`src/rtl/ac_reg_if.sv`:
```
// ----------------------------------------------------------------------------
// ac_reg_if
// Bus bundle between the control unit / datapath (master) and the
// accumulator register (slave).
//
// Signals:
//   write  master->slave  load strobe, sampled on the rising clock edge
//   read   master->slave  output enable for dout (combinational)
//   din    master->slave  WIDTH-bit word to be loaded
//   dout   slave->master  accumulator contents while read=1, else zero
//   zero   slave->master  accumulator == 0
//   neg    slave->master  accumulator MSB
// ----------------------------------------------------------------------------
interface ac_reg_if #(
    parameter int WIDTH = 18
);
    logic             write;
    logic             read;
    logic [WIDTH-1:0] din;
    logic [WIDTH-1:0] dout;
    logic             zero;
    logic             neg;

    modport master (
        output write,
        output read,
        output din,
        input  dout,
        input  zero,
        input  neg
    );

    modport slave (
        input  write,
        input  read,
        input  din,
        output dout,
        output zero,
        output neg
    );
endinterface

```
`src/rtl/ac_reg.sv`:
```
// ----------------------------------------------------------------------------
// ac_reg
// Accumulator (AC) register of the processor datapath. Loads din verbatim on
// a write strobe, drives its contents onto dout only while read is high, and
// reports zero/sign status for conditional branches.
//
// Ports:
//   clk    rising-edge system clock
//   rst_n  asynchronous active-low reset; forces the register to RESET_VALUE
//   bus    ac_reg_if slave modport (write, read, din, dout, zero, neg)
// ----------------------------------------------------------------------------
module ac_reg #(
    parameter int               WIDTH       = 18,
    parameter logic [WIDTH-1:0] RESET_VALUE = '0
) (
    input  logic     clk,
    input  logic     rst_n,
    ac_reg_if.slave  bus
);

    logic [WIDTH-1:0] r_acc;
    logic             w_zero;
    logic             w_neg;

    // Reset wins over write; the new value is visible on dout from the edge
    // onward, so a same-cycle read sees the old contents before the edge.
    always_ff @(posedge clk or negedge rst_n) begin
        if (!rst_n) begin
            r_acc <= RESET_VALUE;
        end else if (bus.write) begin
            r_acc <= bus.din;
        end
    end

    // Status flags follow the register itself, not the gated output bus.
    assign w_zero = (r_acc == '0);
    assign w_neg  = r_acc[WIDTH-1];

    assign bus.dout = bus.read ? r_acc : '0;
    assign bus.zero = w_zero;
    assign bus.neg  = w_neg;

endmodule

```
`src/flat_wrapper.sv`:
```
// flat-port wrapper written by rule: the top's interface ports become plain ports
module ac_reg_flat 
#(
    parameter int               WIDTH       = 18,
    parameter logic [WIDTH-1:0] RESET_VALUE = '0
)
  (clk, rst_n, bus_write, bus_read, bus_din, bus_dout, bus_zero, bus_neg);
  ac_reg_if #(.WIDTH(WIDTH)) bus_i ();
  input  logic clk;
  input  logic rst_n;
  input wire logic [$bits(bus_i.write)-1:0] bus_write;
  input wire logic [$bits(bus_i.read)-1:0] bus_read;
  input wire logic [$bits(bus_i.din)-1:0] bus_din;
  output wire logic [$bits(bus_i.dout)-1:0] bus_dout;
  output wire logic [$bits(bus_i.zero)-1:0] bus_zero;
  output wire logic [$bits(bus_i.neg)-1:0] bus_neg;
  assign bus_i.write = bus_write;
  assign bus_i.read = bus_read;
  assign bus_i.din = bus_din;
  assign bus_dout = bus_i.dout;
  assign bus_zero = bus_i.zero;
  assign bus_neg = bus_i.neg;
  ac_reg #(.WIDTH(WIDTH), .RESET_VALUE(RESET_VALUE)) u_core (.clk(clk), .rst_n(rst_n), .bus(bus_i));
endmodule
```
`config.mk`:
```
export PLATFORM = ihp-sg13g2
export DESIGN_NAME = ac_reg_flat
export DESIGN_NICKNAME = d
export VERILOG_FILES = /design/src/rtl/ac_reg_if.sv /design/src/rtl/ac_reg.sv /design/src/flat_wrapper.sv
export SDC_FILE = /design/constraint.sdc
export NUM_CORES = 1
export LEC_CHECK = 0
export BUFFER_PORTS_ARGS = -buffer_cell sg13g2_buf_2
export CAP_MARGIN = 0
export CORE_AREA = 30 30 93 96
export CTS_BUF_LIST = sg13g2_buf_2 sg13g2_buf_4 sg13g2_buf_8
export CTS_CLUSTER_DIAMETER = 200
export CTS_CLUSTER_SIZE = 6
export DETAILED_ROUTE_END_ITERATION = 10
export DIE_AREA = 0 0 123 126
export PLACE_DENSITY = 0.77
export REMOVE_ABC_BUFFERS = 1
export SYNTH_ARGS = -nofsm -noshare
export SYNTH_HDL_FRONTEND = slang
export SYNTH_SLANG_ARGS = --single-unit
```
`constraint.sdc`:
```
create_clock -name clk -period 0.8 [get_ports clk]
set_input_delay 0.16 -clock clk [delete_from_list [all_inputs] [get_ports clk]]
set_output_delay 0.16 -clock clk [all_outputs]
set_load 0.02 [all_outputs]
```
# == Word-level counts from Yosys, hierarchy flattened ==
# Cells that the tools add are included.
# totals
regBits,18
word_cells,3
input_bits,22
out_inout_bits,20
# op_classes
mux,1
reduce_logical,1
# op_table
op,n
18-bit logical NOT,1
18-bit 2-to-1 mux,1

# == Longest topological paths before layout ==
# Gate-level depths: netlist (run 1).
# depth
word_depth,1
mapped_depth,3
depth_no_buf,3

# == Least setup slack after synthesis (run 1) ==
# Ideal clock, no wire load.
# synth_timing
path_type,register to output
startpoint,register u_core.r_acc[17]
endpoint,output port bus_zero
path_buffers,0
stages_incl_launch_ff,4
t_required_ns,0.640
arrival_time_ns,0.620
path_slack_ns,0.020
cell_sequence,dfrbpq_1 nor4_2 nand3_1 nor4_2
# synth_between
elab_chain_cells,1
# synth_lines
element,line_no,text
"start, declared",ac_reg.sv:21,logic [WIDTH-1:0] r_acc;
"start signal, assigned",ac_reg.sv:31,r_acc <= bus.din;
18-bit logical NOT,ac_reg.sv:36,assign w_zero = (r_acc == '0);
"end, declared",flat_wrapper.sv:15,output wire logic [$bits(bus_i.zero)-1:0] bus_zero;
# No other way between the ends.

# == Worst setup path in the final report (run 1) ==
# layout_timing
startpoint,register u_core.r_acc[9]
endpoint,output port bus_zero
# Same word-level chain as after synthesis.

==> results of run 1 <==
## worst max-delay path: cells and delay by family (launching register included)
kind	cells	cell delay [ps]
AND/OR/NAND/NOR	3	370
flip-flops	1	200
buffers and inverters	1	140
## path summary, 6_finish.rpt
kind | from | endpoint | slack [ps] | cells after the start
setup / recovery | u_core.r_acc[9] | bus_zero | -260 | 4
hold / removal | rst_n | u_core.r_acc[14] | 160 | 1
setup reg to reg | u_core.r_acc[11] | u_core.r_acc[11] | 80 | 6
hold reg to reg | u_core.r_acc[6] | u_core.r_acc[6] | 340 | 1
max in group asynchronous | rst_n | u_core.r_acc[3] | 440 | 2
min in group clk | bus_din[11] | u_core.r_acc[11] | 160 | 2
## logic make-up after synthesis
kind of cell / count (synthesis) / synth area share
muxes: 18 / 0.213
buffers and inverters: 3 / 0.0354
and+or+nand+nor: 24 / 0.178
DFF: 18 / 0.573
## stage by stage
stage	util	power, W	hold WS (ps)	setup slack [ps]
global route	0.630	0.00223	138	-324
CTS	0.623	0.00214	149	-268
global placement	0.512	0.00166	319	-25.0
detailed placement	0.512	0.00167	336	-35.7
floorplan	-	0.00148	257	19.7
finish	0.630	0.00217	157	-255
## synthesized netlist by cell type, drive strengths merged
cell type / number
buf: 3
dfrbpq: 18
or4: 1
nor4: 4
and2: 18
nand3: 1
mux2: 18
## where the power goes
part | switching [W] | total, W | internal, W
Sequential | 0.0000384 | 0.00135 | 0.00131
Combinational | 0.000180 | 0.000479 | 0.000299
Clock | 0.000207 | 0.000339 | 0.000132
Total | 0.000426 | 0.00217 | 0.00174
## layout make-up
class | instances | area (um^2) | share of cell area
multi-input cells | 42 | 608 | 0.241
clock buffers | 5 | 45.4 | 0.0180
flip-flops and latches | 18 | 905 | 0.358
repair buffers | 80 | 956 | 0.379
clock inverters | 2 | 10.9 | 0.00431
## layer usage
| metal | part of all wire | track usage | up-vias | wire [um] |
|---|---|---|---|---|
| Metal5 | 0 | 0 | - | 0 |
| Metal4 | 0.012 | 0 | 0 | 52 |
| Metal3 | 0.46 | 0.0655 | 11 | 2040 |
| Metal2 | 0.53 | 0.0944 | 331 | 2370 |
| Metal1 | - | - | 399 | - |
## what timing repair did
| action | 4_1_cts | 5_1_grt |
|---|---|---|
| setup buffers | 23 | 2 |
| gates resized for setup | 31 | 16 |
| pin swaps | 8 | 2 |
| setup endpoints to repair | 16 | 21 |
==> results by group, run 1 <==
Run status
  • Status: finished with violations
  • Violated checks: setup timing

Global routing
  • Total GRT Usage: 0.0391
  • Vias in the first global route: 867
  • Total global routing overflow: 0
  • Largest net degree at the start of global routing: 9
  • First-pass GRT wire length: about 6.3 mm
  • Initial antenna violation count: 0

STA
  • Final Setup Violations: 14
  • Final Hold Viols: 0
  • Worst rel slew slack: 0.952
  • Max-fanout violation count: 0
  • FMAX: 0.948 GHz
  • Final Critical Period: ~1100 ps
  • RSZ-0062 raised after global routing: true
  • Final-report max-slew violation count: 0
  • Setup slack after layout: -255 ps
  • Worst slew pin tran: ~120 ps
  • Tcrit/Tclk final: 1.32
  • Skew final: 0 ps
  • Final TNS setup: -432 ps

Clocking
  • Clock sink total: 18
  • CTS Hold Bufs: 0
  • Clock root cell: buf_2
  • Skew-Pair Late Insertion Delay: between 150 and 200 ps
  • TritonCTS clock tree: built
  • Clock Pin Slew Worst Setup and Hold Paths: 60 ps
  • CTS H-Tree Depth: 2
  • Num CTS Buffers: 5
  • Clk buf depth: 2

Die
  • Starting Density: 0.384
  • Well Taps: 0
  • Core ar.: 0.00401 mm^2
  • Die H: roughly 130 um
  • Die area: 0.0155 mm^2
  • I/O Pins: 42
  • Die X: 123 um
  • Row cnt: 17

Layout
  • Commonest non-fill, non-tap cells in the layout: buf_2 (46), buf_1 (20), buf_8 (18)
  • Area growth syn-to-layout: 64.2%
  • Nets: 169
  • Design Area, Final: 0.00253 mm^2
  • Max reg flops: 18
  • Fillers: 211
  • Leading cell type in the layout, fill and taps excluded: buf_2
  • Fin cells: 147
  • Most flops, register: u_core.r_acc
  • Ant diodes: 0
  • Share of post-route cells with drive strength above 1: 0.585
  • Largest registers: u_core.r_acc x18

Min path
  • Hold/Removal Path Class: input port to asynchronous set/reset pin

Setup path
  • Crit path launch type: flop
  • Req. time, crit path: between 600 and 700 ps
  • Worst-path cell chain: nor4_2, nand3_1, nor4_2, buf_2
  • Crit path top cell by count: nor4_2
  • Crit. End Element: output port
  • Kind of critical path: flop to output port
  • Slowest CP cell: dfrbpq_2
  • Worst Path Max Fanout: 2
  • Data arrival, critical path: 900 ps
  • Slowest stage delay, CP: 200 ps

Synth
  • Number of synthesized register bits: 18
  • Mapped Area: 0.00154 mm^2
  • Syn Area/Cell: 24.4 um^2
  • Top cells by area, synth: dfrbpq_1 (57%), mux2_1 (20%), and2_1 (11%)
  • Synth area leader: dfrbpq_1
  • Post-synthesis cell type count: 9
  • Seq/Total Area, Yosys: 0.573
  • Syn. warnings: 1
  • Post-synth top area share: 0.573
  • Syn Inst Count: 63

Routing
  • Vias per cell: 5.04
  • WL per Instance: 30.3 um
  • Post-DRT Antenna Nets: 0
  • Drt pass-1 iters: 4
  • Remaining DRCs: 0
  • Final WL: ~4.5 mm
  • DR iter-0 viols: 59
  • Vias: between 700 and 800

Place
  • I/O Buffers: between 40 and 50
  • Cells after DPL: 122
  • Placed inst area: between 0.002 and 0.0025 mm^2
  • DP HPWL: 3.33 mm
  • Final GP Congestion: between 0.5 and 0.6

Flow run
  • Maxcap violations: 0

Power and ir drop
  • Pwr Density: 857 mW/mm^2
  • Max VDD drop: slightly above 7000 uV
  • Leakage: 115 nW
(Power assumes the default switching activity.)
==> run 2, diff against run 1 <==
--- a/config.mk
+++ b/config.mk
@@ -5,15 +5,16 @@
 export SDC_FILE = /design/constraint.sdc
 export NUM_CORES = 1
 export LEC_CHECK = 0
+export ABC_AREA = 1
 export BUFFER_PORTS_ARGS = -buffer_cell sg13g2_buf_2
 export CAP_MARGIN = 0
 export CORE_AREA = 30 30 93 96
 export CTS_BUF_LIST = sg13g2_buf_2 sg13g2_buf_4 sg13g2_buf_8
-export CTS_CLUSTER_DIAMETER = 200
+export CTS_CLUSTER_DIAMETER = 60
 export CTS_CLUSTER_SIZE = 6
 export DETAILED_ROUTE_END_ITERATION = 10
 export DIE_AREA = 0 0 123 126
-export PLACE_DENSITY = 0.77
+export PLACE_DENSITY = 0.83
 export REMOVE_ABC_BUFFERS = 1
 export SYNTH_ARGS = -nofsm -noshare
 export SYNTH_HDL_FRONTEND = slang
==> results by group, run 2 <==
Routing
  • Remaining DRCs: 0 (unchanged)
  • Final WL: 4.40 mm (was 4.46 mm)
  • Vias: 816 (was 741)
  • WL per Instance: 27.0 um (was 30.3 um)
  • Post-DRT Antenna Nets: 0 (unchanged)
  • Vias per cell: 5.01 (was 5.04)
  • Drt pass-1 iters: 4 (unchanged)
  • DR iter-0 viols: 31 (was 59)

Synth
  • Syn. warnings: 1 (unchanged)
  • Most used flip-flop cell after synthesis: dfrbpq_1 (unchanged)
  • Post-synthesis cell type count: 12 (was 9)
  • Synth cell count leaders: nand2_1 (24), inv_1 (19), dfrbpq_1 (18), mux2_1 (14), nor2_2 (8) (was and2_1 (18), dfrbpq_1 (18), mux2_1 (17), nor4_2 (4), buf_8 (2))
  • Synth area leader: dfrbpq_1 (unchanged)
  • Top cells by area, synth: dfrbpq_1 (50%), mux2_1 (15%), nand2_1 (9.9%) (was dfrbpq_1 (57%), mux2_1 (20%), and2_1 (11%))
  • Syn Area/Cell: 17.3 um^2 (was 24.4 um^2)
  • Syn Inst Count: 101 (was 63)
  • Top-count cell post-synth: nand2_1
  • Number of synthesized register bits: 18 (unchanged)
  • Post-synth top area share: 0.504 (was 0.573)
  • Seq/Total Area, Yosys: 0.504 (was 0.573)
  • Mapped Area: 0.00175 mm^2 (was 0.00154 mm^2)

Power and ir drop
  • Max VDD drop: 5010 uV (was 7240 uV)
  • Leakage: 116 nW (was 115 nW)
  • Net Switching: 0.000444 W (was 0.000426 W)
  • Pwr Density: 834 mW/mm^2 (was 857 mW/mm^2)
  • Seq pwr share: 0.631 (was 0.622)
  • Clk pwr share: 0.157 (about the same)
  • Total power draw: 0.00215 W (was 0.00217 W)
  • Combinational Power Share: 0.212 (was 0.221)
  • Int Pwr: 0.00171 W (was 0.00174 W)
  • Sw Share: 0.206 (was 0.197)

Layout
  • Area growth syn-to-layout: 47.3% (was 64.2%)
  • Share of post-route cells with drive strength above 1: 0.712 (was 0.585)
  • Fillers: 201 (was 211)
  • Design Area, Final: 0.00258 mm^2 (was 0.00253 mm^2)
  • Commonest non-fill, non-tap cells in the layout: buf_2 (40), buf_8 (18), dfrbpq_2 (16) (was buf_2 (46), buf_1 (20), buf_8 (18))
  • Nets: 185 (was 169)
  • Fin cells: 163 (was 147)
  • Final Core Density: 0.643 (was 0.630)
  • Ant diodes: 0 (unchanged)
  • Max reg flops: 18 (unchanged)
  • Leading cell type in the layout, fill and taps excluded: buf_2 (unchanged)
  • Largest registers: u_core.r_acc x18 (unchanged)
  • Most flops, register: u_core.r_acc (unchanged)

Place
  • Place WS: 68.9 ps (was -35.7 ps)
  • DP HPWL: 3.35 mm (was 3.33 mm)
  • Placed inst area: 0.00210 mm^2 (was 0.00205 mm^2)
  • Final GP Congestion: 0.512 (was 0.535)
  • I/O Buffers: 41 (unchanged)
  • Cells after DPL: 145 (was 122)

Min path
  • WHS Endpoint: u_core.r_acc[2]
  • Worst hold start: bus_din[2]
  • Hold Path Depth: 3
  • Hold/Removal Path Class: input port to flop (was input port to asynchronous set/reset pin)

Die
  • Die H: 126 um (unchanged)
  • I/O Pins: 42 (unchanged)
  • Die X: 123 um (unchanged)
  • Well Taps: 0 (unchanged)
  • Starting Density: 0.437 (was 0.384)
  • Die area: 0.0155 mm^2 (unchanged)
  • Core ar.: 0.00401 mm^2 (unchanged)
  • Row cnt: 17 (unchanged)

Global routing
  • Vias in the first global route: 818 (was 867)
  • Initial antenna violation count: 0 (unchanged)
  • Total GRT Usage: 0.0360 (was 0.0391)
  • First-pass GRT wire length: 5.87 mm (was 6.34 mm)
  • Total global routing overflow: 0 (unchanged)
  • Largest net degree at the start of global routing: 9 (unchanged)

Setup path
  • R2r worst-path depth: 3 (was 6)
  • Kind of critical path: flop to output port (unchanged)
  • Req. time, crit path: 640 ps (about the same)
  • Data arrival, critical path: 810 ps (was 900 ps)
  • Crit path launch type: flop (unchanged)
  • RR Startpoint: u_core.r_acc[14] (was u_core.r_acc[11])
  • Worst-path cell chain: nor2_2, nand2_2, nor2b_2, nand2_2, nor2b_2, buf_8 (was nor4_2, nand3_1, nor4_2, buf_2)
  • Worst r2r dst: u_core.r_acc[14] (was u_core.r_acc[11])
  • Worst Path Max Fanout: 2 (unchanged)
  • Flop2flop setup slack: 230 ps (was 80 ps)
  • Crit. End Element: output port (unchanged)
  • Slowest stage delay, CP: 210 ps (was 200 ps)
  • Slowest CP cell: dfrbpq_2 (unchanged)

STA
  • Max-fanout violation count: 0 (unchanged)
  • Final Setup Violations: 4 (was 14)
  • Final Hold Viols: 0 (unchanged)
  • FMAX: 1.03 GHz (was 0.948 GHz)
  • Worst rel slew slack: 0.952 (about the same)
  • Final-report max-slew violation count: 0 (unchanged)
  • Final Critical Period: 971 ps (was 1060 ps)
  • RSZ-0062 raised after global routing: true (unchanged)
  • Skew final: 0 ps (unchanged)
  • Tcrit/Tclk final: 1.21 (was 1.32)
  • Worst slew pin tran: 120 ps (was 121 ps)
  • Setup slack after layout: -171 ps (was -255 ps)

Clocking
  • Num CTS Buffers: 5 (unchanged)
  • Clk buf depth: 2 (unchanged)
  • Skew-Pair Late Insertion Delay: 190 ps (about the same)
  • Clock Pin Slew Worst Setup and Hold Paths: 60 ps (about the same)
  • TritonCTS clock tree: built (unchanged)
  • Clock root cell: buf_2 (unchanged)
  • Clock sink total: 18 (unchanged)
  • CTS H-Tree Depth: 2 (unchanged)

Run status
  • Status: finished with violations (unchanged)
  • Violated checks: setup timing (unchanged)

Flow run
  • Maxcap violations: 0 (unchanged)
==> run 2: cell types whose count changed after synthesis, moves of 4 or more <==
cell | before | now
nand2_1 | 0 | 24
inv_1 | 0 | 19
and2_1 | 18 | 0
nor2_2 | 0 | 8
nand2_2 | 0 | 4
nor4_2 | 4 | 0
o21ai_1 | 0 | 4
==> run 2: metal layers <==
metal,vias to the layer above,GRT usage,wire (um)
Metal5,-,0,0
Metal4,0,0,170
Metal3,14,0.0452,1490
Metal2,364,0.107,2740
Metal1,438,-,-
==> run 2: logic make-up after synthesis <==
logic type | synth area share
simple gates | 0.193
buf+inv | 0.138
flops | 0.504
mux | 0.145
compound gates | 0.0207
==> run 2: cell type report <==
class | count | area (um^2) | share of cell area
flip-flops and latches | 18 | 911 | 0.353
repair buffers | 59 | 793 | 0.308
clock inverters | 2 | 10.9 | 0.00422
clock buffers | 5 | 45.4 | 0.0176
multi-input cells | 57 | 671 | 0.260
inverters | 22 | 147 | 0.0570
==> run 2: power groups by stage <==
stage	logic (W)	registers [W]	clock network, W
detailed placement	0.000310	0.00135	0
CTS	0.000344	0.00135	0.000342
global placement	0.000303	0.00135	0
floorplan	0.000153	0.00134	0
finish	0.000456	0.00136	0.000337
global route	0.000488	0.00136	0.000372
==> run 2: worst max-delay path by stage <==
stage / startpoint / endpoint / depth (start not counted)
after floorplan: u_core.r_acc[17] / bus_zero / 4
after global placement: bus_read / bus_dout[17] / 5
after detailed placement: u_core.r_acc[17] / bus_zero / 5
after CTS: u_core.r_acc[12] / bus_zero / 6
after global routing: u_core.r_acc[9] / bus_zero / 6
final: u_core.r_acc[9] / bus_zero / 6
==> run 2: timing repair <==
item | in CTS | in global routing
resized for setup | 19 | 44
hold buffers | 0 | 0
setup buffers | 7 | 4
endpoints found under the setup margin | 1 | 17
pin swaps | 1 | 6
==> run 2: worst max-delay path, delay by kind of cell (launching register included) <==
family / cells / cell delay [ps]
AND/OR/NAND/NOR: 5 / 320
flip-flops: 1 / 210
buffers and inverters: 1 / 80
==> run 2: per-stage QoR <==
step / hold WS, ps / setup TNS (ps)
after CTS: 118 / -294
after detailed placement: 291 / 0
after global routing: 108 / -626
after global placement: 285 / 0
final: 127 / -215
after floorplan: 241 / 0
==> run 3, diff against run 2 <==
--- a/config.mk
+++ b/config.mk
@@ -8,13 +8,13 @@
 export ABC_AREA = 1
 export BUFFER_PORTS_ARGS = -buffer_cell sg13g2_buf_2
 export CAP_MARGIN = 0
-export CORE_AREA = 30 30 93 96
+export CORE_AREA = 30 30 100 103
 export CTS_BUF_LIST = sg13g2_buf_2 sg13g2_buf_4 sg13g2_buf_8
 export CTS_CLUSTER_DIAMETER = 60
 export CTS_CLUSTER_SIZE = 6
 export DETAILED_ROUTE_END_ITERATION = 10
-export DIE_AREA = 0 0 123 126
-export PLACE_DENSITY = 0.83
+export DIE_AREA = 0 0 130 133
+export PLACE_DENSITY = 0.7
 export REMOVE_ABC_BUFFERS = 1
 export SYNTH_ARGS = -nofsm -noshare
 export SYNTH_HDL_FRONTEND = slang
==> results by group, run 3 (synthesis results as in run 2) <==
Die
  • Row cnt: 19 (was 17)
  • I/O Pins: 42 (unchanged)
  • Die X: 130 um (was 123 um)
  • Well Taps: 0 (unchanged)
  • Die area: 0.0173 mm^2 (was 0.0155 mm^2)
  • Die H: 133 um (was 126 um)
  • Core ar.: 0.00500 mm^2 (was 0.00401 mm^2)
  • Starting Density: 0.350 (was 0.437)

Layout
  • Commonest non-fill, non-tap cells in the layout: buf_2 (39), nand2_1 (18), inv_1 (15) (was buf_2 (40), buf_8 (18), dfrbpq_2 (16))
  • Max reg flops: 18 (unchanged)
  • Multi-input logic area: 650 um^2 (was 671 um^2)
  • Fillers: 306 (was 201)
  • Nets: 185 (unchanged)
  • Fin cells: 163 (unchanged)
  • Sequential cell area: 907 um^2 (was 911 um^2)
  • Most flops, register: u_core.r_acc (unchanged)
  • Area growth syn-to-layout: 43.0% (was 47.3%)
  • Share of post-route cells with drive strength above 1: 0.620 (was 0.712)
  • Leading cell type in the layout, fill and taps excluded: buf_2 (unchanged)
  • Ant diodes: 0 (unchanged)
  • Largest registers: u_core.r_acc x18 (unchanged)

Clocking
  • Skew-Pair Late Insertion Delay: 180 ps (was 190 ps)
  • CTS H-Tree Depth: 2 (unchanged)
  • Clock sink total: 18 (unchanged)
  • TritonCTS clock tree: built (unchanged)
  • Num CTS Buffers: 5 (unchanged)
  • Clock Pin Slew Worst Setup and Hold Paths: 40 ps (was 60 ps)
  • CTS Hold Bufs: 0 (unchanged)
  • Clock root cell: buf_4 (was buf_2)
  • Clk buf depth: 2 (unchanged)

Routing
  • Vias per cell: 4.76 (was 5.01)
  • Vias: 776 (was 816)
  • DR iter-0 viols: 19 (was 31)
  • Drt pass-1 iters: 4 (unchanged)
  • Remaining DRCs: 0 (unchanged)
  • Post-DRT Antenna Nets: 0 (unchanged)
  • WL per Instance: 25.5 um (was 27.0 um)
  • Final WL: 4.16 mm (was 4.40 mm)

Power and ir drop
  • Clk pwr share: 0.202 (was 0.157)
  • Int Pwr: 0.00179 W (was 0.00171 W)
  • Seq pwr share: 0.611 (was 0.631)
  • Sw Share: 0.196 (was 0.206)
  • Net Switching: 0.000434 W (was 0.000444 W)
  • Total power draw: 0.00222 W (was 0.00215 W)
  • Max VDD drop: 3760 uV (was 5010 uV)
  • Pwr Density: 887 mW/mm^2 (was 834 mW/mm^2)
  • Combinational Power Share: 0.187 (was 0.212)
  • Leakage: 175 nW (was 116 nW)

Global routing
  • Vias in the first global route: 816 (was 818)
  • Largest net degree at the start of global routing: 9 (unchanged)
  • Total GRT Usage: 0.0318 (was 0.0360)
  • First-pass GRT wire length: 5.84 mm (was 5.87 mm)
  • Initial antenna violation count: 0 (unchanged)
  • Total global routing overflow: 0 (unchanged)

STA
  • Worst rel slew slack: 0.950 (was 0.952)
  • Final Critical Period: 921 ps (was 971 ps)
  • Setup slack after layout: -121 ps (was -171 ps)
  • Max-fanout violation count: 0 (unchanged)
  • Final Hold Viols: 0 (unchanged)
  • Final Setup Violations: 2 (was 4)
  • Tcrit/Tclk final: 1.15 (was 1.21)
  • FMAX: 1.09 GHz (was 1.03 GHz)
  • Hold slack: 142 ps (was 127 ps)
  • Final TNS setup: -122 ps (was -215 ps)
  • Final-report max-slew violation count: 0 (unchanged)
  • Skew final: 0 ps (unchanged)
  • Worst slew pin tran: 125 ps (was 120 ps)
  • RSZ-0062 raised after global routing: true (unchanged)

Run status
  • Status: finished with violations (unchanged)
  • Violated checks: setup timing (unchanged)

Place
  • DP HPWL: 3.35 mm (about the same)
  • Place WS: 63.6 ps (was 68.9 ps)
  • I/O Buffers: 41 (unchanged)
  • Cells after DPL: 145 (unchanged)
  • Final GP Congestion: 0.512 (about the same)

Setup path
  • Crit path top cell by count: nor2b_2
  • Worst Path Buf+Inv: 1 (unchanged)
  • Kind of critical path: flop to output port (unchanged)
  • Worst-path cell chain: nor2_1, nor2b_2, nand2_2, nor2b_2, buf_8 (was nor2_2, nand2_2, nor2b_2, nand2_2, nor2b_2, buf_8)
  • Slowest stage delay, CP: 190 ps (was 210 ps)
  • Worst Path Max Fanout: 3 (was 2)
  • Delay-heaviest family, CP: simple AND/OR/NAND/NOR gates (unchanged)
  • Req. time, crit path: 640 ps (about the same)
  • Setup crit start: u_core.r_acc[13] (was u_core.r_acc[9])
  • RR Startpoint: u_core.r_acc[16] (was u_core.r_acc[14])
  • Slowest CP cell: dfrbpq_1 (was dfrbpq_2)
  • Data arrival, critical path: 760 ps (was 810 ps)
  • Crit. End Element: output port (unchanged)
  • Crit path launch type: flop (unchanged)

Min path
  • Worst hold start: bus_din[1] (was bus_din[2])
  • Hold/Removal Path Class: input port to flop (unchanged)

Flow run
  • Maxcap violations: 0 (unchanged)
## run 3: changes by cell type in the layout (fill, tap and decap cells not counted), moves of 4 or more
cell,previous run,this run
inv_2,15,9
nand2_2,15,10
inv_1,9,15
buf_8,18,14
nand2_1,13,18
buf_4,1,5
## run 3: final cells by class
class / count / share of cell area
clock inverter: 2 / 0.00435
multi-input combinational: 57 / 0.259
inverter: 22 / 0.0543
clock buffer: 5 / 0.0290
timing repair buffer: 59 / 0.291
sequential: 18 / 0.362
## run 3: tightest hold or removal path, cell delays in order
cell and delay, ps:
buf_2 60, nand2_1 40, o21ai_1 40
## run 3: metal layers
layer | global-route usage | vias up | wire (um)
Metal2 | 0.0895 | 335 | 2640
Metal4 | 0 | 0 | 7
Metal1 | - | 437 | -
Metal5 | 0 | - | 0
Metal3 | 0.0437 | 4 | 1510
## run 3: through the flow
stage	cell area [um^2]	util
CTS	2300	0.461
global route	2500	0.501
finish	2500	0.501
detailed placement	2130	0.425
floorplan	1630	-
global placement	2130	0.425
## run 3: what timing repair did
action                                  CTS  global route
endpoints found under the setup margin    1             9
resized for setup                        13            30
pin swaps                                 0             5
setup buffers                             8             3
## run 3: worst paths after layout
kind,end,slack (ps),cells after the start
setup / recovery,bus_zero,-120,5
hold / removal,u_core.r_acc[1],140,3
setup reg to reg,u_core.r_acc[16],240,3
hold reg to reg,u_core.r_acc[1],300,2
max in group asynchronous,u_core.r_acc[10],440,2
min in group asynchronous,u_core.r_acc[11],160,1
## run 3: power groups by stage
| stage | sequential (W) | combinational [W] | clock [W] |
|---|---|---|---|
| floorplan | 0.00134 | 0.000153 | 0 |
| global placement | 0.00135 | 0.000313 | 0 |
| detailed placement | 0.00135 | 0.000318 | 0 |
| CTS | 0.00135 | 0.000345 | 0.000456 |
| global route | 0.00136 | 0.000448 | 0.000489 |
| finish | 0.00136 | 0.000414 | 0.000450 |
